[config.mk]
export PLATFORM = asap7
export DESIGN_NAME = instr_encoder_loader
export DESIGN_NICKNAME = d
export VERILOG_FILES = /design/src/rtl/rv32_enc_pkg.sv /design/src/rtl/rv32_field_encoder.sv /design/src/rtl/instr_encoder_loader.sv
export SDC_FILE = /design/constraint.sdc
export NUM_CORES = 1
export LEC_CHECK = 0
export CAP_MARGIN = 5
export CELL_PAD_IN_SITES_DETAIL_PLACEMENT = 1
export CELL_PAD_IN_SITES_GLOBAL_PLACEMENT = 1
export CORE_MARGIN = 2
export CORE_UTILIZATION = 52
export CORNER = BC
export CTS_BUF_LIST = BUFx4_ASAP7_75t_R BUFx8_ASAP7_75t_R
export DETAILED_ROUTE_END_ITERATION = 7
export DONT_BUFFER_PORTS = 1
export GPL_ROUTABILITY_DRIVEN = 1
export GPL_TIMING_DRIVEN = 0
export PLACE_DENSITY = 0.9
export SYNTH_ARGS = -nofsm -noshare
export SYNTH_HDL_FRONTEND = slang
export SYNTH_SLANG_ARGS = --single-unit
[constraint.sdc]
# times in ps, capacitances in fF
create_clock -name clk -period 270 [get_ports clk]
set_input_delay 13.5 -clock clk [delete_from_list [all_inputs] [get_ports clk]]
set_output_delay 13.5 -clock clk [all_outputs]
set_load 1 [all_outputs]
[src/rtl/rv32_enc_pkg.sv]
// Shared types and constants for the RV32I instruction encoder/loader.
package rv32_enc_pkg;

    localparam int unsigned WORD_W = 32;

    typedef enum logic [2:0] {
        FMT_R = 3'd0,
        FMT_I = 3'd1,
        FMT_S = 3'd2,
        FMT_B = 3'd3,
        FMT_U = 3'd4,
        FMT_J = 3'd5
    } fmt_e;

    localparam logic [6:0] OP_R    = 7'b0110011;
    localparam logic [6:0] OP_I    = 7'b0010011;
    localparam logic [6:0] OP_LD   = 7'b0000011;
    localparam logic [6:0] OP_JALR = 7'b1100111;
    localparam logic [6:0] OP_S    = 7'b0100011;
    localparam logic [6:0] OP_B    = 7'b1100011;
    localparam logic [6:0] OP_JAL  = 7'b1101111;

    typedef enum logic [1:0] {
        ST_IDLE  = 2'd0,
        ST_LOAD  = 2'd1,
        ST_DRAIN = 2'd2,
        ST_DONE  = 2'd3
    } state_e;

    // fmt stays raw so out-of-range codes can be carried and flagged
    typedef struct packed {
        logic [2:0]        fmt;
        logic [6:0]        opcode;
        logic [2:0]        funct3;
        logic [6:0]        funct7;
        logic [4:0]        rd;
        logic [4:0]        rs1;
        logic [4:0]        rs2;
        logic [WORD_W-1:0] imm;
    } desc_t;

endpackage

[src/rtl/rv32_field_encoder.sv]
// Packs one RV32I field descriptor into its 32-bit instruction word.
module rv32_field_encoder
    import rv32_enc_pkg::*;
(
    input  desc_t             desc,
    output logic [WORD_W-1:0] word,
    output logic              illegal
);

    always_comb begin
        word    = '0;
        illegal = 1'b0;
        case (desc.fmt)
            FMT_R: word = {desc.funct7, desc.rs2, desc.rs1, desc.funct3, desc.rd, desc.opcode};
            FMT_I: word = {desc.imm[11:0], desc.rs1, desc.funct3, desc.rd, desc.opcode};
            FMT_S: word = {desc.imm[11:5], desc.rs2, desc.rs1, desc.funct3,
                           desc.imm[4:0], desc.opcode};
            FMT_B: begin
                word    = {desc.imm[12], desc.imm[10:5], desc.rs2, desc.rs1, desc.funct3,
                           desc.imm[4:1], desc.imm[11], desc.opcode};
                illegal = desc.imm[0];
            end
            FMT_U: word = {desc.imm[31:12], desc.rd, desc.opcode};
            FMT_J: begin
                word    = {desc.imm[20], desc.imm[10:1], desc.imm[11], desc.imm[19:12],
                           desc.rd, desc.opcode};
                illegal = desc.imm[0];
            end
            default: illegal = 1'b1;
        endcase
    end

endmodule

[src/rtl/instr_encoder_loader.sv]
// Streams RV32I descriptors, encodes them and writes consecutive imem words.
module instr_encoder_loader
    import rv32_enc_pkg::*;
#(
    parameter int unsigned       ADDR_W    = 32,
    parameter logic [ADDR_W-1:0] BASE_ADDR = '0,
    parameter int unsigned       MAX_WORDS = 1024
) (
    input  logic              clk,
    input  logic              rst_n,
    input  logic              start,
    input  logic              s_valid,
    output logic              s_ready,
    input  logic              s_last,
    input  logic [2:0]        s_fmt,
    input  logic [6:0]        s_opcode,
    input  logic [2:0]        s_funct3,
    input  logic [6:0]        s_funct7,
    input  logic [4:0]        s_rd,
    input  logic [4:0]        s_rs1,
    input  logic [4:0]        s_rs2,
    input  logic [31:0]       s_imm,
    output logic              imem_we,
    output logic [ADDR_W-1:0] imem_addr,
    output logic [31:0]       imem_wdata,
    output logic              busy,
    output logic              done,
    output logic              err,
    output logic [15:0]       word_count
);

    localparam int unsigned CNT_W = $clog2(MAX_WORDS + 1);
    localparam logic [CNT_W-1:0] LAST_CNT = CNT_W'(MAX_WORDS - 1);

    state_e              state_q;
    state_e              state_d;
    desc_t               desc;
    logic [WORD_W-1:0]   enc_word;
    logic                enc_illegal;
    logic                accept;
    logic                hit_limit;
    logic                new_session;
    logic [ADDR_W-1:0]   addr_q;
    logic [CNT_W-1:0]    acc_cnt_q;

    assign desc = '{fmt: s_fmt, opcode: s_opcode, funct3: s_funct3, funct7: s_funct7,
                    rd: s_rd, rs1: s_rs1, rs2: s_rs2, imm: s_imm};

    rv32_field_encoder u_enc (
        .desc    (desc),
        .word    (enc_word),
        .illegal (enc_illegal)
    );

    // s_ready is a flop that mirrors state == LOAD
    assign accept      = s_valid & s_ready;
    assign hit_limit   = (acc_cnt_q == LAST_CNT);
    assign new_session = start & ((state_q == ST_IDLE) || (state_q == ST_DONE));

    always_ff @(posedge clk or negedge rst_n) begin
        if (!rst_n) state_q <= ST_IDLE;
        else        state_q <= state_d;
    end

    always_comb begin
        state_d = state_q;
        case (state_q)
            ST_IDLE:  if (start) state_d = ST_LOAD;
            ST_LOAD:  if (accept && (s_last || hit_limit)) state_d = ST_DRAIN;
            ST_DRAIN: state_d = ST_DONE;
            ST_DONE:  if (start) state_d = ST_LOAD;
            default:  state_d = ST_IDLE;
        endcase
    end

    always_ff @(posedge clk or negedge rst_n) begin
        if (!rst_n) begin
            s_ready <= 1'b0;
            busy    <= 1'b0;
            done    <= 1'b0;
        end else begin
            s_ready <= (state_d == ST_LOAD);
            busy    <= (state_d == ST_LOAD);
            done    <= (state_d == ST_DONE);
        end
    end

    // Illegal descriptors are consumed but leave address and word_count untouched
    always_ff @(posedge clk or negedge rst_n) begin
        if (!rst_n) begin
            imem_we    <= 1'b0;
            imem_addr  <= BASE_ADDR;
            imem_wdata <= '0;
            addr_q     <= BASE_ADDR;
            acc_cnt_q  <= '0;
            word_count <= '0;
            err        <= 1'b0;
        end else begin
            imem_we <= 1'b0;
            if (new_session) begin
                addr_q     <= BASE_ADDR;
                acc_cnt_q  <= '0;
                word_count <= '0;
                err        <= 1'b0;
            end else if (accept) begin
                acc_cnt_q <= acc_cnt_q + CNT_W'(1);
                if (enc_illegal) begin
                    err <= 1'b1;
                end else begin
                    imem_we    <= 1'b1;
                    imem_addr  <= addr_q;
                    imem_wdata <= enc_word;
                    addr_q     <= addr_q + ADDR_W'(4);
                    word_count <= word_count + 16'((word_count != 16'hFFFF) ? 1 : 0);
                end
            end
        end
    end

endmodule

==> metrics.cfg, run 1 <==
[outcome]
status=finished clean

[power]
power_frac_clock_pct=22.2
pwr-share-comb_pct=39.3
powerDensity_nw_per_um2=23300
internal_power_mw=1.77
leakagePower_nw=56.5
p_seq_share_pct=38.5
power_switching_mw=0.939
vdd_drop_max_mv=6.55
finalPower_mw=2.70
p_sw_share_pct=34.7

[timing]
setup_tns_ps=0
finalHoldViolations=0
fmax_ghz=3.91
worst_slew_pin_slew_ps=125
setup_viol=0
rsz0062_at_grt=false
layout_min_cycle_time_ps=256
slew_violations=0
post-route-period-util_pct=94.8
max_slew_margin_pct=60.9
fin_worst_skew_ps=4.28

[synth]
yosysWarnings=1
ys_seq_area_share_pct=50.3
syn_area_per_cell_um2=0.146
yosys_register_bits=125
syn_area_um2=94.2
synth.distinct_cells=35
syn_inst=644

[cts]
clock_latency_ps=58
numCtsBuffers=17
cts_buffer_depth=2
cts.reportedPaths.clkPinSlew_ps=12
tritoncts=built
clkSinkCount=125
htreeDepth=4
clock-root-buffer=BUFx4

[grt]
grt.total_usage_pct=10.9
globalRouteOverflowTotal=0
grt_pass1_wl_um=4150
grt_pass1_vias=7166
grt_max_degree=101

[worst_setup_path]
slowest_stage=DFFASRHQNx1
criticalPathCategory=register to register
max_stage_delay_ps=55
reg2reg_slack_ps=14
crit_path_start_kind=register
path_cells=OR4x1 > OR5x1 > BUFx6f > OR5x1 > XOR2x2 > AND2x4
crit_fanout=9
critPathRequiredTime_ps=313
cp_common_cell=OR5x1
crit_arrival_ps=299
endpoint_kind=register

[die]
rows=49
io_pins=157
die_h_um=17.5
initial_core_util_pct=53.2
die_x_um=17.5
die_area_um2=305
core_area_um2=177

[routing]
highest_layer=M5
vias=7387
drt_iter0_markers=248
wl_per_cell_um=2.66
drt-m2-wl_um=806
drt-vias-per-instance=7.19
dr_wl_m3_um=1410
routed_wl_um=2740
drc_errors=0
drtAntennaViolNets=0
wl_m4_um=400
dr.pass1.iters=4

[placement]
finalWeightedCongestion=0.574
dp_hpwl_um=1710
io_buffers=0

[cells_and_area]
layout.nets=992
areaGrowthSynthToFinish_pct=23.4
num_antenna_cells=0
drive_gt1_share_pct=37.6

[flow_run]
cap_violations=0

[hold_path]
worstHoldPathType=input pin to register

[flip-flops by register name, indices dropped and copies added (netlist names)]
signal	flops
busy	1
imem_we	1
err	1
imem_wdata	32
state_q	2
word_count	16
addr_q	30
done	1
acc_cnt_q	11
imem_addr	30
[power groups by stage]
| stage | logic (mW) | clock network, mW | registers (mW) |
|---|---|---|---|
| finish | 1.06 | 0.600 | 1.04 |
| global route | 1.12 | 0.627 | 1.05 |
| CTS | 1.04 | 0.603 | 1.03 |
| detailed placement | 0.857 | 0 | 1.05 |
| global placement | 0.845 | 0 | 1.04 |
| floorplan | 0.740 | 0 | 1.03 |
[per-stage QoR]
stage                     setup slack, ps  instance area, µm²  utilization, %  hold WS, ps  cells
after floorplan                      30.7                99.6               -        -3.40    769
after global placement               22.1                 102            57.9         4.63    867
after detailed placement             18.5                 102            57.9         4.63    867
after CTS                            14.6                 116            65.6       0.0582   1027
after global routing                 8.32                 116            65.6         1.45   1027
final                                14.0                 116            65.6         4.82   1027
[worst paths after layout]
path | depth (start not counted) | endpoint | startpoint
setup / recovery | 6 | addr_q[16] | addr_q[2]
hold / removal | 5 | imem_wdata[18] | s_imm[18]
setup reg to reg | 6 | addr_q[16] | addr_q[2]
hold reg to reg | 1 | word_count[3] | word_count[3]
max in group asynchronous | 5 | acc_cnt_q[8] | rst_n
min in group asynchronous | 5 | imem_wdata[0] | rst_n
[area by class of cell]
class | instances | area [µm²]
fillers | 1364 | 60.9
flip-flops and latches | 125 | 47.4
multi-input cells | 384 | 39.3
repair buffers | 132 | 9.83
tie cells | 127 | 5.55
inverters | 93 | 4.08
clock buffers | 21 | 3.38
plain buffers | 40 | 3.35
well taps | 98 | 2.86
clock inverters | 7 | 0.539
[cells in the mapped netlist (all sizes together)]
master,number,area (µm²)
INV,93,4.08
AND2,45,3.99
XOR2,17,2.73
MAJ,1,0.131
AO22,5,0.671
AND3,39,3.44
TIELO,1,0.0437
XNOR2,8,1.28
TIEHI,1,0.0437
NOR2,5,0.437
AO32,6,0.700
AO21,30,2.62
OA211,2,0.233
AO211,2,0.467
OR2,12,1.05
AOI21,1,0.117
AO221,19,2.77
AND4,1,0.102
OR3,32,2.80
OR4,21,2.14
BUF,40,3.35
OR5,10,1.17
NOR3,1,0.160
NAND2,59,5.16
OA21,58,5.92
DFFASRHQN,125,47.4
OAI21,10,1.17
[per-layer routing]
metal	vias to the layer above	GRT usage (%)
M6	0	0
M4	107	5.14
M3	679	23.4
M2	4033	20.9
M5	0	3.35
M1	2568	-
M7	-	0
[kinds of logic after synthesis]
| kind of cell | count (synthesis) | share of synthesized area, % |
|---|---|---|
| flip-flops | 125 | 50.3 |
| adder cells (fa/ha/maj) | 1 | 0.139 |
| buffers and inverters | 133 | 7.90 |
| AO/OA/AOI/OAI | 133 | 15.6 |
| XOR/XNOR | 25 | 4.26 |
| other | 2 | 0.0929 |
| AND/OR/NAND/NOR | 225 | 21.7 |
[cell usage in the layout (no fill, tap or decap), types with 3 or more instances in the layout]
cell type / instances
OR3x1: 32
INVx1: 92
AO221x1: 19
INVx2: 3
AO21x1: 30
OAI21x1: 10
DFFASRHQNx1: 125
OA21x2: 58
BUFx8: 19
AND3x1: 37
NOR2x1: 5
AND2x2: 44
AO22x1: 4
BUFx4: 4
OR4x1: 21
XOR2x2: 17
BUFx2: 162
NAND2x1: 59
BUFx3: 4
AO32x1: 6
OR5x1: 10
XNOR2x2: 8
TIEHIx1: 125
OR2x2: 12
[critical path, delay by kind of cell (launching register included)]
kind | cells | cell delay, ps
xor gates and xnor gates | 1 | 30
buffers and inverters | 1 | 18
DFF | 1 | 55
and+or+nand+nor | 4 | 137
[repair_timing]
item	in CTS	in global routing
endpoints found under the setup margin	0	0
hold buffers	132	0
hold endpoints to repair	183	0
setup buffers	0	0
Note: power is estimated with default switching activity, not from simulation.
==> inputs of run 2 (changes only) <==
--- a/config.mk
+++ b/config.mk
@@ -17,6 +17,7 @@
 export GPL_ROUTABILITY_DRIVEN = 1
 export GPL_TIMING_DRIVEN = 0
 export PLACE_DENSITY = 0.9
+export SETUP_SLACK_MARGIN = 30.0
 export SYNTH_ARGS = -nofsm -noshare
 export SYNTH_HDL_FRONTEND = slang
 export SYNTH_SLANG_ARGS = --single-unit
==> run 2 against run 1 <==
  * Global-route usage rose by 0.29 points
  * Fmax up 6.6%
  * Design area up 1.9%
  * Clock skew down 0.31 ps
  * Cell count grew 2.4%
  * Routed wire length rose by 3.2%
  * Sequential cell count unchanged
  * First-iteration DRC count shrank 28%
  * Core utilization up 1.2 points
  * Sequential share of layout area shrank 0.75 points
  * Power fell by 0.45%
  * Non-clock buffer count rose by 25
==> metrics.cfg, run 2 (synthesis results as in run 1) <==
[placement]
finalWeightedCongestion=0.574  ; unchanged
place_inst=867  ; unchanged
post_dp_cell_area_um2=102  ; unchanged
io_buffers=0  ; unchanged
dp_hpwl_um=1710  ; unchanged

[routing]
dr.pass1.iters=4  ; unchanged
routed_wl_um=2820  ; was 2740 µm
drt_iter0_markers=179  ; was 248
drt-vias-per-instance=7.18  ; was 7.19
drc_errors=0  ; unchanged
vias=7554  ; was 7387
drtAntennaViolNets=0  ; unchanged
wl_per_cell_um=2.68  ; was 2.66 µm

[power]
powerDensity_nw_per_um2=22700  ; was 23300 nW/µm²
finalPower_mw=2.69  ; was 2.70 mW
leakagePower_nw=59.6  ; was 56.5 nW
vdd_drop_max_mv=6.55  ; about the same

[cells_and_area]
largest_register_ffs=32  ; unchanged
mostFrequentLayoutCell=BUFx2  ; unchanged
fin_cells=1052  ; was 1027
fin_area_um2=118  ; was 116 µm²
final_cell_mix=BUFx2, DFFASRHQNx1, TIEHIx1  ; unchanged
top_register=imem_wdata  ; unchanged
largestRegisters=imem_wdata (32), addr_q (30), imem_addr (30)  ; unchanged
areaGrowthSynthToFinish_pct=25.7  ; was 23.4%
layout.nets=1017  ; was 992
drive_gt1_share_pct=39.3  ; was 37.6%
postLayoutCoreUtil_pct=66.8  ; was 65.6%
num_antenna_cells=0  ; unchanged

[timing]
slew_violations=0  ; unchanged
rsz0062_at_grt=true  ; was false
setup_viol=0  ; unchanged
fmax_ghz=4.16  ; was 3.91 GHz
worst_slew_pin_slew_ps=150  ; was 125 ps
setup_tns_ps=0  ; unchanged
finalHoldViolations=0  ; unchanged
max_slew_margin_pct=53.1  ; was 60.9%
layout_min_cycle_time_ps=240  ; was 256 ps
post-route-period-util_pct=89.0  ; was 94.8%
fin_worst_skew_ps=3.96  ; was 4.28 ps

[worst_setup_path]
crit_path_start_kind=register  ; unchanged
cp_common_cell=OR3x1  ; was OR5x1
critPathRequiredTime_ps=312  ; was 313 ps
r2r_cells=8  ; was 6
crit_fanout=5  ; was 9
path_cells=BUFx6f > OR3x1 > OR4x1 > OR3x1 > BUFx3 > OR5x1 > XOR2x2 > AND2x2  ; was OR4x1 > OR5x1 > BUFx6f > OR5x1 > XOR2x2 > AND2x4
criticalPathCategory=register to register  ; unchanged
rr_endpoint=addr_q[26]  ; was addr_q[16]
slowest_stage=DFFASRHQNx1  ; unchanged
r2r-start=addr_q[12]  ; was addr_q[2]
crit_arrival_ps=283  ; was 299 ps
endpoint_kind=register  ; unchanged
reg2reg_slack_ps=30  ; was 14 ps
max_stage_delay_ps=43  ; was 55 ps

[die]
die_h_um=17.5  ; unchanged
rows=49  ; unchanged
initial_core_util_pct=53.2  ; unchanged
io_pins=157  ; unchanged
die_x_um=17.5  ; unchanged
core_area_um2=177  ; unchanged
die_area_um2=305  ; unchanged

[cts]
cts.reportedPaths.clkPinSlew_ps=12  ; about the same
clock_latency_ps=58  ; about the same
clock-root-buffer=BUFx4  ; unchanged
clkSinkCount=125  ; unchanged
cts_buffer_depth=2  ; unchanged
numCtsBuffers=17  ; unchanged
tritoncts=built  ; unchanged
htreeDepth=4  ; unchanged

[outcome]
status=finished clean  ; unchanged

[flow_run]
cap_violations=0  ; unchanged

[hold_path]
holdCritStartpoint=s_opcode[2]  ; was s_imm[18]
hold_path_depth=5  ; unchanged
holdPathEnd=imem_wdata[2]  ; was imem_wdata[18]
worstHoldPathType=input pin to register  ; unchanged

[grt]
grt.total_usage_pct=11.1  ; was 10.9%
grt_pass1_wl_um=4240  ; was 4150 µm
grt_max_degree=101  ; unchanged
globalRouteOverflowTotal=0  ; unchanged
grt_pass1_vias=7357  ; was 7166

## run 2: power by group
part	internal [mW]	leakage [nW]	switching [mW]
Combinational	0.503	42.5	0.552
Sequential	0.917	13.8	0.117
Clock	0.333	3.27	0.271
## run 2: routing by layer
metal | part of all wire, % | track usage (%) | up-vias | routed length, µm
M1 | - | - | 2618 | -
M7 | 0 | 0 | - | 0
M6 | 0 | 0 | 0 | 0
M4 | 14 | 5.24 | 137 | 390
M2 | 30 | 21.1 | 4116 | 835
M3 | 51 | 23.8 | 683 | 1430
M5 | 5.8 | 4.21 | 0 | 165
## run 2: how the worst max path moves through the flow
stage | start | to | cells past startpoint
floorplan | addr_q[2] | addr_q[16] | 6
global placement | addr_q[2] | addr_q[16] | 6
detailed placement | addr_q[2] | addr_q[16] | 6
CTS | addr_q[14] | addr_q[26] | 7
global route | addr_q[12] | addr_q[26] | 8
finish | addr_q[12] | addr_q[26] | 8
## run 2: stage by stage
| stage | hold WS, ps | setup slack [ps] |
|---|---|---|
| 2_1_floorplan | -3.40 | 30.7 |
| 4_1_cts | 0.0582 | 30.6 |
| 5_1_grt | 0.540 | 27.4 |
| 3_3_place_gp | 4.63 | 22.1 |
| 6_report | 4.81 | 29.8 |
| 3_5_place_dp | 4.63 | 18.5 |
## run 2: cell type report
class	count	area, µm²
Fill cell	1382	58.8
Sequential cell	125	47.4
Multi-Input combinational cell	384	39.3
Timing Repair Buffer	157	11.9
Tie cell	127	5.55
Inverter	93	4.08
Buffer	40	3.44
Clock buffer	21	3.38
Tap cell	98	2.86
Clock inverter	7	0.539
## run 2: worst max-delay path: cells and delay by family (launching register included)
kind	cells	cell delay (ps)
DFF	1	43
and+or+nand+nor	5	122
buffers and inverters	2	33
xor gates and xnor gates	1	26
## run 2: repair_timing
item,4_1_cts,5_1_grt
setup buffers,8,9
setup endpoints to repair,13,29
hold buffers,139,0
gates cloned,1,0
hold endpoints to repair,183,0
pin swaps,2,3
==> inputs of run 3 (changes only) <==
--- a/config.mk
+++ b/config.mk
@@ -16,6 +16,7 @@
 export DONT_BUFFER_PORTS = 1
 export GPL_ROUTABILITY_DRIVEN = 1
 export GPL_TIMING_DRIVEN = 0
+export MAX_ROUTING_LAYER = M5
 export PLACE_DENSITY = 0.9
 export SETUP_SLACK_MARGIN = 30.0
 export SYNTH_ARGS = -nofsm -noshare
==> run 3 against run 2 <==
  * Combinational power hardly changed
  * Power hardly changed
  * Global-route usage rose by 3.4 points
  * Highest routed layer unchanged
  * Non-clock buffer count unchanged
  * Fmax rose by 0.52%
==> metrics.cfg, run 3 (synthesis results as in run 1) <==
[outcome]
status=finished clean  ; unchanged

[cells_and_area]
top_register=imem_wdata  ; unchanged
largest_register_ffs=32  ; unchanged
layout.nets=1017  ; unchanged
mostFrequentLayoutCell=BUFx2  ; unchanged
num_antenna_cells=0  ; unchanged
areaGrowthSynthToFinish_pct=25.7  ; unchanged
drive_gt1_share_pct=39.3  ; unchanged
largestRegisters=imem_wdata (32), addr_q (30), imem_addr (30)  ; unchanged
fin_cells=1052  ; unchanged
num-fill-cells=1382  ; unchanged
postLayoutCoreUtil_pct=66.8  ; unchanged
final_cell_mix=BUFx2, DFFASRHQNx1, TIEHIx1  ; unchanged

[grt]
grt.total_usage_pct=14.5  ; was 11.1%
grt_pass1_wl_um=4240  ; about the same
grt_busiest_layer=M3  ; unchanged
grt_max_degree=101  ; unchanged
grtUsagem2_pct=21.0  ; was 21.1%
m4_usage_pct=5.32  ; was 5.24%
gr-usage-m3_pct=23.5  ; was 23.8%
grt_pass1_vias=7334  ; was 7357
globalRouteOverflowTotal=0  ; unchanged

[cts]
clock_latency_ps=58  ; about the same
cts.reportedPaths.clkPinSlew_ps=12  ; about the same
htreeDepth=4  ; unchanged
numCtsBuffers=17  ; unchanged
cts_buffer_depth=2  ; unchanged
clkSinkCount=125  ; unchanged
clock-root-buffer=BUFx4  ; unchanged
tritoncts=built  ; unchanged

[worst_setup_path]
crit_path_start_kind=register  ; unchanged
rr_endpoint=addr_q[26]  ; unchanged
startpoint=addr_q[12]  ; unchanged
crit_fanout=5  ; unchanged
endpoint_kind=register  ; unchanged
reg2reg_slack_ps=31  ; was 30 ps
r2r_cells=8  ; unchanged
r2r-start=addr_q[12]  ; unchanged
crit_path_end=addr_q[26]  ; unchanged
criticalPathCategory=register to register  ; unchanged
critPathRequiredTime_ps=312  ; about the same
crit_arrival_ps=281  ; was 283 ps

[power]
powerDensity_nw_per_um2=22700  ; about the same
vdd_drop_max_mv=6.54  ; was 6.55 mV
p_seq_share_pct=38.4  ; about the same
internal_power_mw=1.75  ; about the same
p_sw_share_pct=34.9  ; about the same
pwr-share-comb_pct=39.2  ; about the same
power_frac_clock_pct=22.4  ; about the same
leakagePower_nw=59.6  ; unchanged
power_switching_mw=0.940  ; about the same

[placement]
io_buffers=0  ; unchanged
place_inst=867  ; unchanged
finalWeightedCongestion=0.641  ; was 0.574
dp_hpwl_um=1710  ; unchanged

[routing]
drtAntennaViolNets=0  ; unchanged
drt_iter0_markers=192  ; was 179
vias=7499  ; was 7554
wl_per_cell_um=2.69  ; was 2.68 µm
drt-vias-per-instance=7.13  ; was 7.18
drc_errors=0  ; unchanged
routed_wl_um=2830  ; was 2820 µm
dr.pass1.iters=5  ; was 4

[timing]
worst_slew_pin_slew_ps=192  ; was 150 ps
layout_min_cycle_time_ps=239  ; was 240 ps
fin_worst_skew_ps=3.87  ; was 3.96 ps
max_slew_margin_pct=39.9  ; was 53.1%
setup_tns_ps=0  ; unchanged
setup_viol=0  ; unchanged
rsz0062_at_grt=true  ; unchanged
finalHoldViolations=0  ; unchanged
slew_violations=0  ; unchanged
fmax_ghz=4.19  ; was 4.16 GHz
post-route-period-util_pct=88.5  ; was 89.0%

[hold_path]
holdCritStartpoint=s_opcode[2]  ; unchanged
hold_path_depth=5  ; unchanged
worstHoldPathType=input pin to register  ; unchanged

[die]
die_x_um=17.5  ; unchanged
initial_core_util_pct=53.2  ; unchanged
die_h_um=17.5  ; unchanged
io_pins=157  ; unchanged
rows=49  ; unchanged
core_area_um2=177  ; unchanged
die_area_um2=305  ; unchanged

[flow_run]
cap_violations=0  ; unchanged

## run 3: cell counts in the layout (fill, tap and decap cells not counted)
Identical to the previous run, type by type.
## run 3: worst min-delay path by stage
stage / end / slack, ps
floorplan: acc_cnt_q[0] / -3
global placement: imem_addr[24] / 5
detailed placement: addr_q[22] / 5
CTS: imem_wdata[2] / 0.02
global route: imem_wdata[31] / 0.5
finish: imem_wdata[2] / 4
## run 3: repair_timing
item | CTS | global route
hold endpoints to repair | 183 | 0
gates cloned | 1 | 0
setup buffers | 8 | 9
setup endpoints to repair | 13 | 29
pin swaps | 2 | 3
hold buffers | 139 | 0
## run 3: cell type report
type | instances | area (µm²) | share of cell area, %
tap | 98 | 2.86 | 2.41
timing repair buffer | 157 | 11.9 | 10.0
clock buffer | 21 | 3.38 | 2.86
multi-input combinational | 384 | 39.3 | 33.2
tie | 127 | 5.55 | 4.69
buffer | 40 | 3.44 | 2.91
inverter | 93 | 4.08 | 3.45
clock inverter | 7 | 0.539 | 0.456
sequential | 125 | 47.4 | 40.0
## run 3: stage by stage
stage	instance area, µm²	total power [mW]	setup slack [ps]	hold WS (ps)
after floorplan	99.6	1.77	30.7	-3.40
after global placement	102	1.88	22.0	4.75
after detailed placement	102	1.90	18.5	4.75
after CTS	118	2.66	30.5	0.0190
after global routing	118	2.78	27.4	0.536
final	118	2.69	31.1	4.46
## run 3: per-layer routing
metal / up-vias / wire [µm]
M1: 2618 / -
M2: 4119 / 838
M3: 632 / 1430
M4: 130 / 379
M5: 0 / 180
M6: 0 / 0
M7: - / 0
## run 3: worst max-delay path, stage by stage (launching register included)
cell and delay (ps):
DFFASRHQNx1 42, BUFx6f 15, OR3x1 19, OR4x1 29, OR3x1 25, BUFx3 17
OR5x1 34, XOR2x2 26, AND2x2 14
## run 3: power groups by stage
stage               Clock (mW)  Sequential, mW  Combinational, mW
floorplan                    0            1.03              0.740
global placement             0            1.04              0.845
detailed placement           0            1.05              0.857
CTS                      0.603            1.03               1.03
global route             0.629            1.04               1.11
finish                   0.603            1.03               1.05
